`config.mk`:
```
export PLATFORM = ihp-sg13g2
export DESIGN_NAME = matrix_scan_ctrl
export DESIGN_NICKNAME = d
export VERILOG_FILES = /design/src/rtl/matrix_scan_ctrl.sv
export SDC_FILE = /design/constraint.sdc
export NUM_CORES = 1
export LEC_CHECK = 0
export ABC_AREA = 0
export BUFFER_PORTS_ARGS = -buffer_cell sg13g2_buf_1
export CAP_MARGIN = 25
export CORE_MARGIN = 25
export CORE_UTILIZATION = 54
export CTS_CLUSTER_DIAMETER = 80
export DETAILED_ROUTE_END_ITERATION = 8
export GPL_ROUTABILITY_DRIVEN = 0
export PLACE_DENSITY = 0.81
export SLEW_MARGIN = 10
export SYNTH_ARGS = -nofsm -noshare
export SYNTH_HDL_FRONTEND = slang
export SYNTH_SLANG_ARGS = --single-unit
```
`constraint.sdc`:
```
create_clock -name clk -period 3.12 [get_ports clk]
set_clock_uncertainty 0.2 [all_clocks]
set_input_delay 0.624 -clock clk [delete_from_list [all_inputs] [get_ports clk]]
set_output_delay 0.624 -clock clk [all_outputs]
set_load 0.05 [all_outputs]
```
`src/rtl/matrix_scan_ctrl.sv`:
```
// Column-scan controller for a 5x7 LED matrix with double-buffered frame store.
// Optional macro SCAN_BRIGHTNESS_EN adds a 3-bit brightness input that trims the lit part of DRIVE.
module matrix_scan_ctrl #(
  parameter int N_COLS    = 5,
  parameter int CLK_DIV   = 50000,
  parameter int BLANK_CYC = 500
) (
  input  logic       clk,
  input  logic       reset,
  input  logic       enable,
  input  logic       wr_en,
  input  logic [2:0] wr_col,
  input  logic [6:0] wr_data,
  input  logic       swap_req,
`ifdef SCAN_BRIGHTNESS_EN
  input  logic [2:0] brightness,
`endif
  output logic       swap_ack,
  output logic [2:0] col_sel,
  output logic       col_en,
  output logic [6:0] row_n,
  output logic       frame_start
);

  localparam int TMAX = (CLK_DIV > BLANK_CYC) ? CLK_DIV : BLANK_CYC;
  localparam int TW   = (TMAX > 1) ? $clog2(TMAX) : 1;
  localparam logic [2:0] LAST_COL = 3'(N_COLS - 1);

  typedef enum logic [1:0] {IDLE, BLANK, DRIVE} state_t;

  state_t        state, state_nxt;
  logic [TW-1:0] timer, timer_nxt;
  logic [2:0]    col_nxt;
  logic          col_en_nxt;
  logic [6:0]    row_nxt;
  logic          frame_nxt;
  logic          pending, pending_nxt;
  logic          swap_go;
  logic          blank_end, drive_end;
  logic          wr_ok;

  // Sized to the full 3-bit column space; entries at or above N_COLS are never written.
  logic [6:0] front [8];
  logic [6:0] back  [8];

`ifdef SCAN_BRIGHTNESS_EN
  logic [2:0] bright_q, bright_sel;

  function automatic int duty_limit(input logic [2:0] b);
    return ((int'(b) + 1) * CLK_DIV) / 8;
  endfunction
`endif

  assign blank_end = (timer == TW'(BLANK_CYC - 1));
  assign drive_end = (timer == TW'(CLK_DIV - 1));
  assign wr_ok     = wr_en && ({1'b0, wr_col} < 4'(N_COLS));

  always_comb begin
    state_nxt = state;
    timer_nxt = timer + TW'(1);
    col_nxt   = col_sel;
    if (!enable) begin
      state_nxt = IDLE;
      timer_nxt = '0;
      col_nxt   = '0;
    end else begin
      case (state)
        IDLE: begin
          state_nxt = BLANK;
          timer_nxt = '0;
          col_nxt   = '0;
        end
        BLANK: begin
          if (blank_end) begin
            state_nxt = DRIVE;
            timer_nxt = '0;
          end
        end
        DRIVE: begin
          if (drive_end) begin
            state_nxt = BLANK;
            timer_nxt = '0;
            col_nxt   = (col_sel == LAST_COL) ? 3'd0 : col_sel + 3'd1;
          end
        end
        default: begin
          state_nxt = IDLE;
          timer_nxt = '0;
          col_nxt   = '0;
        end
      endcase
    end

    // Swap only while the display is dark: at the frame boundary or while idle.
    swap_go = (pending || swap_req) &&
              ((state == IDLE) ||
               (enable && state == DRIVE && drive_end && col_sel == LAST_COL));
    pending_nxt = swap_go ? 1'b0 : (pending || swap_req);

    frame_nxt = enable && (state == BLANK) && blank_end && (col_sel == 3'd0);

`ifdef SCAN_BRIGHTNESS_EN
    bright_sel = ((state_nxt == DRIVE) && (state != DRIVE)) ? brightness : bright_q;
    col_en_nxt = (state_nxt == DRIVE) && (int'(timer_nxt) < duty_limit(bright_sel));
`else
    col_en_nxt = (state_nxt == DRIVE);
`endif
    row_nxt = col_en_nxt ? ~front[col_nxt] : 7'h7F;
  end

  always_ff @(posedge clk or posedge reset) begin
    if (reset) begin
      state       <= IDLE;
      timer       <= '0;
      col_sel     <= '0;
      col_en      <= 1'b0;
      row_n       <= 7'h7F;
      frame_start <= 1'b0;
      swap_ack    <= 1'b0;
      pending     <= 1'b0;
`ifdef SCAN_BRIGHTNESS_EN
      bright_q    <= '0;
`endif
      for (int i = 0; i < 8; i++) begin
        front[i] <= '0;
        back[i]  <= '0;
      end
    end else begin
      state       <= state_nxt;
      timer       <= timer_nxt;
      col_sel     <= col_nxt;
      col_en      <= col_en_nxt;
      row_n       <= row_nxt;
      frame_start <= frame_nxt;
      swap_ack    <= swap_go;
      pending     <= pending_nxt;
`ifdef SCAN_BRIGHTNESS_EN
      bright_q    <= bright_sel;
`endif
      // Front takes the pre-write back contents when a write lands on the swap edge.
      if (swap_go) begin
        for (int i = 0; i < 8; i++) front[i] <= back[i];
      end
      if (wr_ok) back[wr_col] <= wr_data;
    end
  end

endmodule

```
==> flow_metrics.tcl, run 1 <==
set metrics [dict create \
    clk_path_buf_depth 2 \
    antenna_found_initial 0 \
    cts_tree "done" \
    drv_cap 0 \
    holdBufCountCts 0 \
    dp_cells 411 \
    synth.distinct_cells 35 \
    cp-end-kind "register" \
    run_status "finished, violations left" \
    min_path_type "register to register" \
    grt_max_degree 17 \
    tightest_slew_ns 0.776 \
    rrSetupSlack_ns 0.98 \
    root_buffer "buf_4" \
    maxSlewViolCount 0 \
    finalCritPeriodShare_pct 68.4 \
    wl_metal2_microns 6400 \
    post_cts_resized 0 \
    syn_area_sq_mm 0.00830 \
    taps 0 \
    required_ns 3.13 \
    fin_area_sq_mm 0.00894 \
    dpl.hpwl_microns 8940 \
    finalSetupViolations 0 \
    drc 0 \
    track_usage_pct 5.51 \
    r2r_cells 9 \
    synth_nets 381 \
    rsz0062_at_grt "no" \
    vias 2795 \
    die_h_microns 174 \
    wl_metal3_microns 5190 \
    seq_area_frac_synth_pct 59.6 \
    synth_seq_cells 101 \
    min_period_ns 2.14 \
    drtPass1Iterations 5 \
    crit_arrival_ns 2.15 \
    cts_buffers 17 \
    synth_cells 366 \
    hold_depth 1 \
    worstPathMaxFanout 8 \
    ys.warnings.count 1 \
    leakage_uw 0.431 \
    min_to "front[35]" \
    violations "fanout limit" \
    drive_above_1_share_pct 5.92 \
    dpl_cell_area_sq_mm 0.00849 \
    post-cts-setup-buffers 0 \
    die_w_microns 174 \
    rows 32 \
    n_fill_cell 718 \
    final-hold-violation-count 0 \
    initial_core_util_pct 55.6 \
    n_antenna_cell 0 \
    clk_pin_slew_worst_paths_ns 0.04 \
    ios 28 \
    dieArea_sq_mm 0.0303 \
    max_freq_mhz 468 \
    peakVddDrop_uv 2870 \
    fanout_violations 1 \
    relSlewSlack_pct 69.0 \
    grt_pass1_vias 2851 \
    wirelength_microns 12000 \
    nNetsFinal 445 \
    drtAntennaViolNets 0 \
    wl_metal4_microns 404 \
    synthToLayoutAreaGrowth_pct 7.70 \
    core_region_area_sq_mm 0.0149 \
    r2r-start "timer[0]" \
    clock-sinks 101 \
    critPathKind "register to register" \
    fin_tns_setup_ns 0 \
    grt_pass1_wl_microns 19200 \
    overflow 0 \
    vias_per_cell 6.37 \
    insertion_delay_ns 0.33 \
    wl_per_cell_microns 27.3 \
    port_buffers 27 \
    cts-htree-levels 4 \
    worstSetupStartpointType "register" \
    timing.rr.end "front[43]" \
    hold_start "back[35]" \
    power.density_mw_per_mm2 345 \
    stdcell_count 439 \
    dr.first_iter.drc_count 125 \
    syn_avg_cell_area_sq_um 22.7 \
]
metrics by stage:
stage / setup slack (ns) / power, uW / util, % / hold slack [ns]
5_1_grt: 0.792 / 3190 / 59.9 / 0.124
3_5_place_dp: 1.03 / 2400 / 56.9 / 0.106
2_1_floorplan: 0.350 / 2340 / - / 0.0902
4_1_cts: 0.991 / 3100 / 59.9 / 0.119
3_3_place_gp: 1.09 / 2380 / 56.9 / 0.107
6_report: 0.985 / 3080 / 59.9 / 0.114
registers in the layout, indices dropped and copies added (netlist names):
signal	count
col_sel	3
timer	16
frame_start	1
col_en	1
row_n	7
front	35
pending	1
state	1
swap_ack	1
back	35
cells in the mapped netlist:
library cell,number,area (sq um)
buf_16,3,136
or2_1,1,9.07
buf_4,1,14.5
nand2b_1,8,72.6
xor2_1,10,145
and2_1,3,27.2
nor4_1,3,32.7
a22oi_1,7,75.9
buf_8,1,23.6
nand2_2,2,21.8
a21o_1,2,25.4
mux2_1,85,1540
and4_1,3,43.5
or3_1,1,12.7
nand3_1,7,63.5
a21oi_2,2,29.0
nor2_1,24,174
xnor2_1,6,87.1
nand2b_2,1,14.5
nor2b_1,4,36.3
and3_2,1,12.7
nor2b_2,1,12.7
a21oi_1,3,27.2
buf_2,1,9.07
nor4_2,2,43.5
or4_1,3,43.5
buf_1,1,7.26
nand3b_1,2,25.4
inv_1,31,169
a221oi_1,2,29.0
dfrbpq_1,101,4950
nand2_1,15,109
nand4_1,7,76.2
nor3_1,7,63.5
o21ai_1,15,136
power breakdown:
group / switching, uW / internal (uW)
registers: 84.8 / 2050
logic: 83.0 / 157
clock network: 303 / 397
cell usage in the layout, fill, tap and decap left out, types with 4 or more instances in the layout:
cell type,count
nand2_1,15
a22oi_1,7
nand4_1,7
nand3_1,7
o21ai_1,15
dfrbpq_1,101
nor2_1,24
buf_1,52
xor2_1,10
inv_1,42
buf_8,16
nor3_1,7
xnor2_1,6
nor2b_1,4
nand2b_1,8
mux2_1,85
layout make-up:
| class | count | area, sq um | area share (%) |
|---|---|---|---|
| clock buffers | 17 | 392 | 4.38 |
| clock inverters | 11 | 59.9 | 0.670 |
| inverters | 31 | 169 | 1.89 |
| multi-input cells | 227 | 2990 | 33.5 |
| flip-flops and latches | 101 | 4950 | 55.4 |
| repair buffers | 52 | 377 | 4.22 |
kinds of logic (layout without fill, tap and decap cells):
family | after synthesis | count (layout) | synth area share (%)
flip-flops | 101 | 101 | 59.6
AND/OR/NAND/NOR | 95 | 95 | 10.8
multiplexers | 85 | 85 | 18.6
buffers and inverters | 38 | 111 | 4.33
XOR/XNOR | 16 | 16 | 2.80
AO/OA/AOI/OAI | 31 | 31 | 3.89
worst max-delay path, stage by stage, from the launching register on:
cell,delay [ns]
dfrbpq_1,0.25
nand4_1,0.23
nor4_2,0.32
nand2_2,0.11
o21ai_1,0.11
nor2b_2,0.14
nand2b_2,0.09
buf_1,0.17
buf_1,0.20
mux2_1,0.18
layer usage:
metal | vias up | share of wire (%) | global-route usage [%]
Metal1 | 1494 | - | -
Metal2 | 1240 | 53 | 13.8
Metal3 | 61 | 43 | 8.66
Metal4 | 0 | 3.4 | 0.145
Metal5 | - | 0 | 0
worst max path at each step:
| stage | endpoint | start | slack [ns] |
|---|---|---|---|
| finish | front[43] | timer[0] | 0.98 |
| global route | front[43] | timer[0] | 0.79 |
| CTS | front[50] | timer[0] | 0.99 |
| detailed placement | row_n[1] | enable | 1.03 |
| global placement | row_n[1] | enable | 1.09 |
| floorplan | back[21] | reset | 0.35 |
Power figures use the tool's default switching activity.
==> inputs of run 2 (changes only) <==
Settings changed: ABC_AREA 0 to 1.
Clock period 3.12 ns to 2 ns, I/O delays scaled along.
==> run 2 against run 1 <==
Net effect: the run still ends with fanout limit unresolved; non-clock buffer count is 18 higher; cell area grew 1.7%; register-to-register slack got worse by 0.84 ns; core utilization up 1.3 points; final cell count grew 26%; critical path depth grew 2; first-iteration DRC count increased by 7.2%; sequential power rose by 51%; die area is 0.28% lower; area after synthesis down 0.39%; flip-flop and latch count unchanged.
==> flow_metrics.tcl, run 2 <==
set metrics [dict create \
    cts_buffers 17 \
    seq_power_share_pct 69.0 \
    maxSlewViolCount 0 \
    dr.first_iter.drc_count 134 \
    crit_arrival_ns 1.85 \
    final_common_cell "dfrbpq_1" \
    synth_cells 473 \
    relSlewSlack_pct 79.3 \
    drtPass1Iterations 5 \
    port_buffers 27 \
    cp-end-kind "register" \
    ios 28 \
    sw_frac_of_total_pct 16.1 \
    synth_top_area_share_pct 59.9 \
    antenna_found_initial 0 \
    tightest_slew_ns 0.518 \
    wl_metal4_microns 451 \
    root_buffer "buf_4" \
    clock-sinks 101 \
    final-hold-violation-count 0 \
    r2r-start "timer[0]" \
    drive_above_1_share_pct 8.29 \
    synth_nets 488 \
    power.density_mw_per_mm2 515 \
    final_core_util_pct 61.2 \
    rows 32 \
    initial_core_util_pct 55.6 \
    wirelength_microns 13000 \
    required_ns 1.99 \
    synth_seq_cells 101 \
    wl_metal2_microns 7030 \
    core_region_area_sq_mm 0.0149 \
    track_usage_pct 5.94 \
    layout_common_cells "101 x dfrbpq_1, 86 x nand2_1, 62 x inv_1, 60 x buf_1, 45 x o21ai_1" \
    p_int_uw 3930 \
    synthTopCellsByCount "101 x dfrbpq_1, 87 x nand2_1, 52 x inv_1, 45 x o21ai_1, 31 x nor2_1" \
    holdBufCountCts 0 \
    dpl_cell_area_sq_mm 0.00861 \
    grt_pass1_vias 3330 \
    peakVddDrop_uv 6970 \
    syn_avg_cell_area_sq_um 17.5 \
    hold_start "enable" \
    synth_area_leaders "dfrbpq_1 60%, nand2_1 7.6%, mux2_1 5.9%" \
    routed.top_layer "Metal4" \
    insertion_delay_ns 0.33 \
    cts_tree "done" \
    fanout_violations 1 \
    max_freq_mhz 539 \
    wl_per_cell_microns 23.4 \
    overflow 0 \
    drtAntennaViolNets 0 \
    die_w_microns 174 \
    violations "fanout limit" \
    min_path_type "input pin to register" \
    finalSetupViolations 0 \
    hold_depth 2 \
    finalCritPeriodShare_pct 92.7 \
    dieArea_sq_mm 0.0302 \
    syn_area_sq_mm 0.00827 \
    grt_pass1_wl_microns 21000 \
    drc 0 \
    min_period_ns 1.85 \
    yosysTopAreaCell "dfrbpq_1" \
    p_switching_uw 753 \
    layout_setup_ws_ns 0.145 \
    clk_pin_slew_worst_paths_ns 0.04 \
    ys.warnings.count 1 \
    vias 3370 \
    dpl.hpwl_microns 10200 \
    fin_area_sq_mm 0.00909 \
    cts-htree-levels 4 \
    nNetsFinal 561 \
    die_h_microns 174 \
    grt_max_degree 17 \
    crit_start "timer[0]" \
    yosysMostFrequentCell "dfrbpq_1" \
    run_status "finished, violations left" \
    power.share.clock_pct 23.5 \
    taps 0 \
    critPathKind "register to register" \
    leakage_uw 0.415 \
    clk_path_buf_depth 2 \
    synthFlopType "dfrbpq_1" \
    vias_per_cell 6.07 \
    worstPathMaxFanout 8 \
    combPwrFrac_pct 7.5 \
    fin_tns_setup_ns 0 \
    place_ws_ns 0.143 \
    seq_area_frac_synth_pct 59.9 \
    reg_top3 "back (35), front (35), timer (16)" \
    synthToLayoutAreaGrowth_pct 9.99 \
    r2r_cells 11 \
    wl_metal3_microns 5530 \
    worstSetupStartpointType "register" \
    n_antenna_cell 0 \
    drv_cap 0 \
    synth.distinct_cells 28 \
]
==> run 2: cell types whose count changed in the layout (fill, tap and decap cells not counted), moves of 10 or more <==
cell	before	now
nand2_1	15	86
mux2_1	85	27
o21ai_1	15	45
inv_1	42	62
nand3_1	7	27
nor3_1	7	27
a21oi_1	3	18
xor2_1	10	0
==> run 2: timing repair <==
action,4_1_cts,5_1_grt
gates resized for setup,0,1
setup buffers,0,4
setup endpoints to repair,0,27
==> run 2: layout make-up <==
| type | instances | area (sq um) |
|---|---|---|
| Timing Repair Buffer | 70 | 552 |
| Clock buffer | 17 | 392 |
| Fill cell | 717 | 5770 |
| Multi-Input combinational cell | 303 | 2850 |
| Sequential cell | 101 | 4950 |
| Inverter | 53 | 292 |
| Clock inverter | 11 | 59.9 |
==> run 2: critical path: stages (launching register included) <==
cell and delay (ns):
dfrbpq_1 0.20, nand2_2 0.09, nor3_2 0.23, inv_2 0.07, nor3_1 0.16, nand2_1 0.11, nor3_1 0.13, nor2b_2 0.11
buf_2 0.15, nand2b_1 0.05, nand3_1 0.10, a21oi_1 0.11
==> run 2: final timing paths <==
kind                                to  slack (ns)
setup / recovery              row_n[1]        0.15
hold / removal                state[0]        0.04
setup reg to reg              row_n[1]        0.15
hold reg to reg            frame_start        0.09
max in group asynchronous     back[40]        0.95
min in group asynchronous    timer[11]        0.14
==> run 2: logic make-up after synthesis <==
family | after synthesis | share of synthesized area [%]
mux | 27 | 5.93
flops | 101 | 59.9
compound gates | 65 | 7.22
simple gates | 211 | 21.3
buf+inv | 69 | 5.73
==> run 2: layer usage <==
metal / track usage, % / vias up
Metal2: 15.5 / 1487
Metal1: - / 1783
Metal3: 8.96 / 100
Metal5: 0 / -
Metal4: 0.0727 / 0
==> run 2: stage by stage <==
stage | hold slack, ns | power (uW) | cells
after floorplan | 0.0590 | 3490 | 473
after global placement | 0.0688 | 3580 | 523
after detailed placement | 0.0743 | 3610 | 523
after CTS | 0.0183 | 4710 | 551
after global routing | 0.0121 | 4840 | 555
final | 0.0420 | 4680 | 555
==> run 2: power by group through the flow <==
| stage | Combinational [uW] | Clock, uW | Sequential [uW] |
|---|---|---|---|
| 2_1_floorplan | 270 | 0 | 3220 |
| 3_3_place_gp | 329 | 0 | 3250 |
| 3_5_place_dp | 350 | 0 | 3260 |
| 4_1_cts | 351 | 1120 | 3230 |
| 5_1_grt | 391 | 1190 | 3250 |
| 6_report | 351 | 1100 | 3230 |
==> inputs of run 3 (changes only) <==
Settings changed: CORE_UTILIZATION 54 to 51, HOLD_SLACK_MARGIN set to 0.05.
Clock period 2 ns to 1.5 ns, I/O delays scaled along.
==> run 3 against run 2 <==
Net effect: the flow finishes with violations (fanout limit, setup timing); combinational power is 57% higher; routed wire length is 20% higher; cell area is 13% higher; worst hold slack better by 0.051 ns; non-clock buffer count is 86 higher; total power is 36% higher; sequential power is 34% higher; sequential share of layout area is 6.2 points lower; critical path type unchanged; critical endpoint is now row_n[0].
==> flow_metrics.tcl, run 3 (same netlist as run 2, synthesis figures left out) <==
set metrics [dict create \
    finalCritPeriodShare_pct 113 \
    nNetsFinal 647 \
    insertion_delay_ns 0.34 \
    timing.rr.end "row_n[0]" \
    crit_arrival_ns 1.70 \
    n_antenna_cell 0 \
    ios 28 \
    p_switching_uw 1060 \
    maxSlewViolCount 0 \
    cpMaxStageDelayCell "dfrbpq_2" \
    vias 3836 \
    clock-sinks 101 \
    drv_cap 0 \
    final-hold-violation-count 0 \
    r2r-start "timer[0]" \
    power.share.clock_pct 23.3 \
    die_w_microns 177 \
    n_fill_cell 700 \
    worstPathMaxFanout 3 \
    worstSetupStartpointType "register" \
    cp-end-kind "register" \
    synthToLayoutAreaGrowth_pct 24.4 \
    initial_core_util_pct 52.3 \
    dp_cells 579 \
    wl_per_cell_microns 24.4 \
    slowest_delay_ns 0.19 \
    relSlewSlack_pct 88.5 \
    cts_tree "done" \
    clk_path_buf_depth 2 \
    seq_power_share_pct 68.0 \
    max_freq_mhz 592 \
    power.density_mw_per_mm2 618 \
    drtAntennaViolNets 0 \
    r2r_cells 12 \
    layout_setup_ws_ns -0.188 \
    dpl_cell_area_sq_mm 0.00919 \
    dieArea_sq_mm 0.0314 \
    sw_frac_of_total_pct 16.7 \
    vias_per_cell 5.98 \
    fin_area_sq_mm 0.0103 \
    fanout_violations 1 \
    wirelength_microns 15600 \
    layout_common_cells "102 x buf_1, 95 x dfrbpq_1, 82 x nand2_1, 58 x inv_1, 45 x o21ai_1" \
    finalSetupViolations 50 \
    final_common_cell "buf_1" \
    grt_max_degree 17 \
    peakVddDrop_uv 15800 \
    overflow 0 \
    critPathKind "register to register" \
    drive_above_1_share_pct 17.8 \
    p_int_uw 5300 \
    grt_pass1_vias 3741 \
    cp_cell_sequence "nand2_2 > nor3_2 > buf_2 > nand3_1 > nand2_1 > nand2_2 > nand2_2 > nor2b_2 > buf_1 > nand3_1 > nand2_1 > a21oi_1" \
    leakage_uw 0.428 \
    rows 33 \
    taps 0 \
    drtPass1Iterations 4 \
    combPwrFrac_pct 8.7 \
    run_status "finished, violations left" \
    grt_pass1_wl_microns 24400 \
    drc 0 \
    reg_top3 "back (35), front (35), timer (16)" \
    cpMostUsedCell "nand2_2" \
    crit_start "timer[0]" \
    violations "fanout limit, setup timing" \
    clk_pin_slew_worst_paths_ns 0.04 \
    power_uw 6360 \
    cp-endpoint "row_n[0]" \
    core_region_area_sq_mm 0.0158 \
    min_period_ns 1.69 \
    die_h_microns 177 \
    fin_tns_setup_ns -5.32 \
    required_ns 1.52 \
    rrSetupSlack_ns -0.19 \
    min_path_type "register to register" \
    port_buffers 27 \
    stdcell_count 641 \
    hold_ws_ns 0.0933 \
    track_usage_pct 6.74 \
    dr.first_iter.drc_count 205 \
    tightest_slew_ns 0.288 \
    rsz0062_at_grt "yes" \
    antenna_found_initial 0 \
    dpl.hpwl_microns 11200 \
    cts_buffers 17 \
    cts-htree-levels 4 \
    root_buffer "buf_4" \
]
run 3: per-layer routing:
layer | vias up | routed length [microns] | share of wire (%) | GRT usage, %
Metal1 | 1961 | - | - | -
Metal5 | - | 0 | 0 | 0
Metal4 | 0 | 660 | 4.2 | 0.386
Metal3 | 126 | 5980 | 38 | 9.58
Metal2 | 1749 | 8970 | 57 | 18.0
run 3: power groups by stage:
stage          clock, uW  sequential, uW  combinational [uW]
3_5_place_dp           0            4350                 495
6_report            1480            4320                 552
4_1_cts             1510            4320                 545
2_1_floorplan          0            4300                 366
5_1_grt             1610            4350                 606
3_3_place_gp           0            4340                 462
run 3: area by class of cell:
cell class                      count  area (sq um)  share of cell area, %
Multi-Input combinational cell    303          2980                   29.0
Timing Repair Buffer              156          1590                   15.5
Sequential cell                   101          4960                   48.2
Clock inverter                     11          59.9                  0.582
Inverter                           53           303                   2.95
Clock buffer                       17           392                   3.81
run 3: worst min-delay path by stage:
stage          startpoint           to  slack [ns]  cells after the start
6_report        front[32]    front[32]        0.09                      2
4_1_cts         wr_col[1]     back[41]        0.06                      3
3_3_place_gp   col_sel[2]  frame_start        0.08                      1
3_5_place_dp   col_sel[2]  frame_start        0.08                      1
5_1_grt         wr_col[1]     back[41]        0.08                      3
2_1_floorplan    timer[0]     timer[0]        0.05                      1
run 3: critical path, delay by kind of cell, from the launching register on:
kind            cells  cell delay, ns
compound gates      1            0.07
simple gates        9            0.88
buf+inv             2            0.24
flops               1            0.19
run 3: metrics by stage:
stage          setup WS (ns)  util [%]
6_report              -0.188      65.1
5_1_grt               -0.243      65.1
4_1_cts              -0.0730      64.1
3_5_place_dp          -0.139      58.1
3_3_place_gp          -0.109      58.1
2_1_floorplan        -0.0338         -
run 3: repair_timing:
item	in CTS	in global routing
pin swaps	7	26
setup buffers	16	10
gates resized for setup	27	28
endpoints found under the hold margin	40	0
endpoints found under the setup margin	46	59
hold buffers	12	0
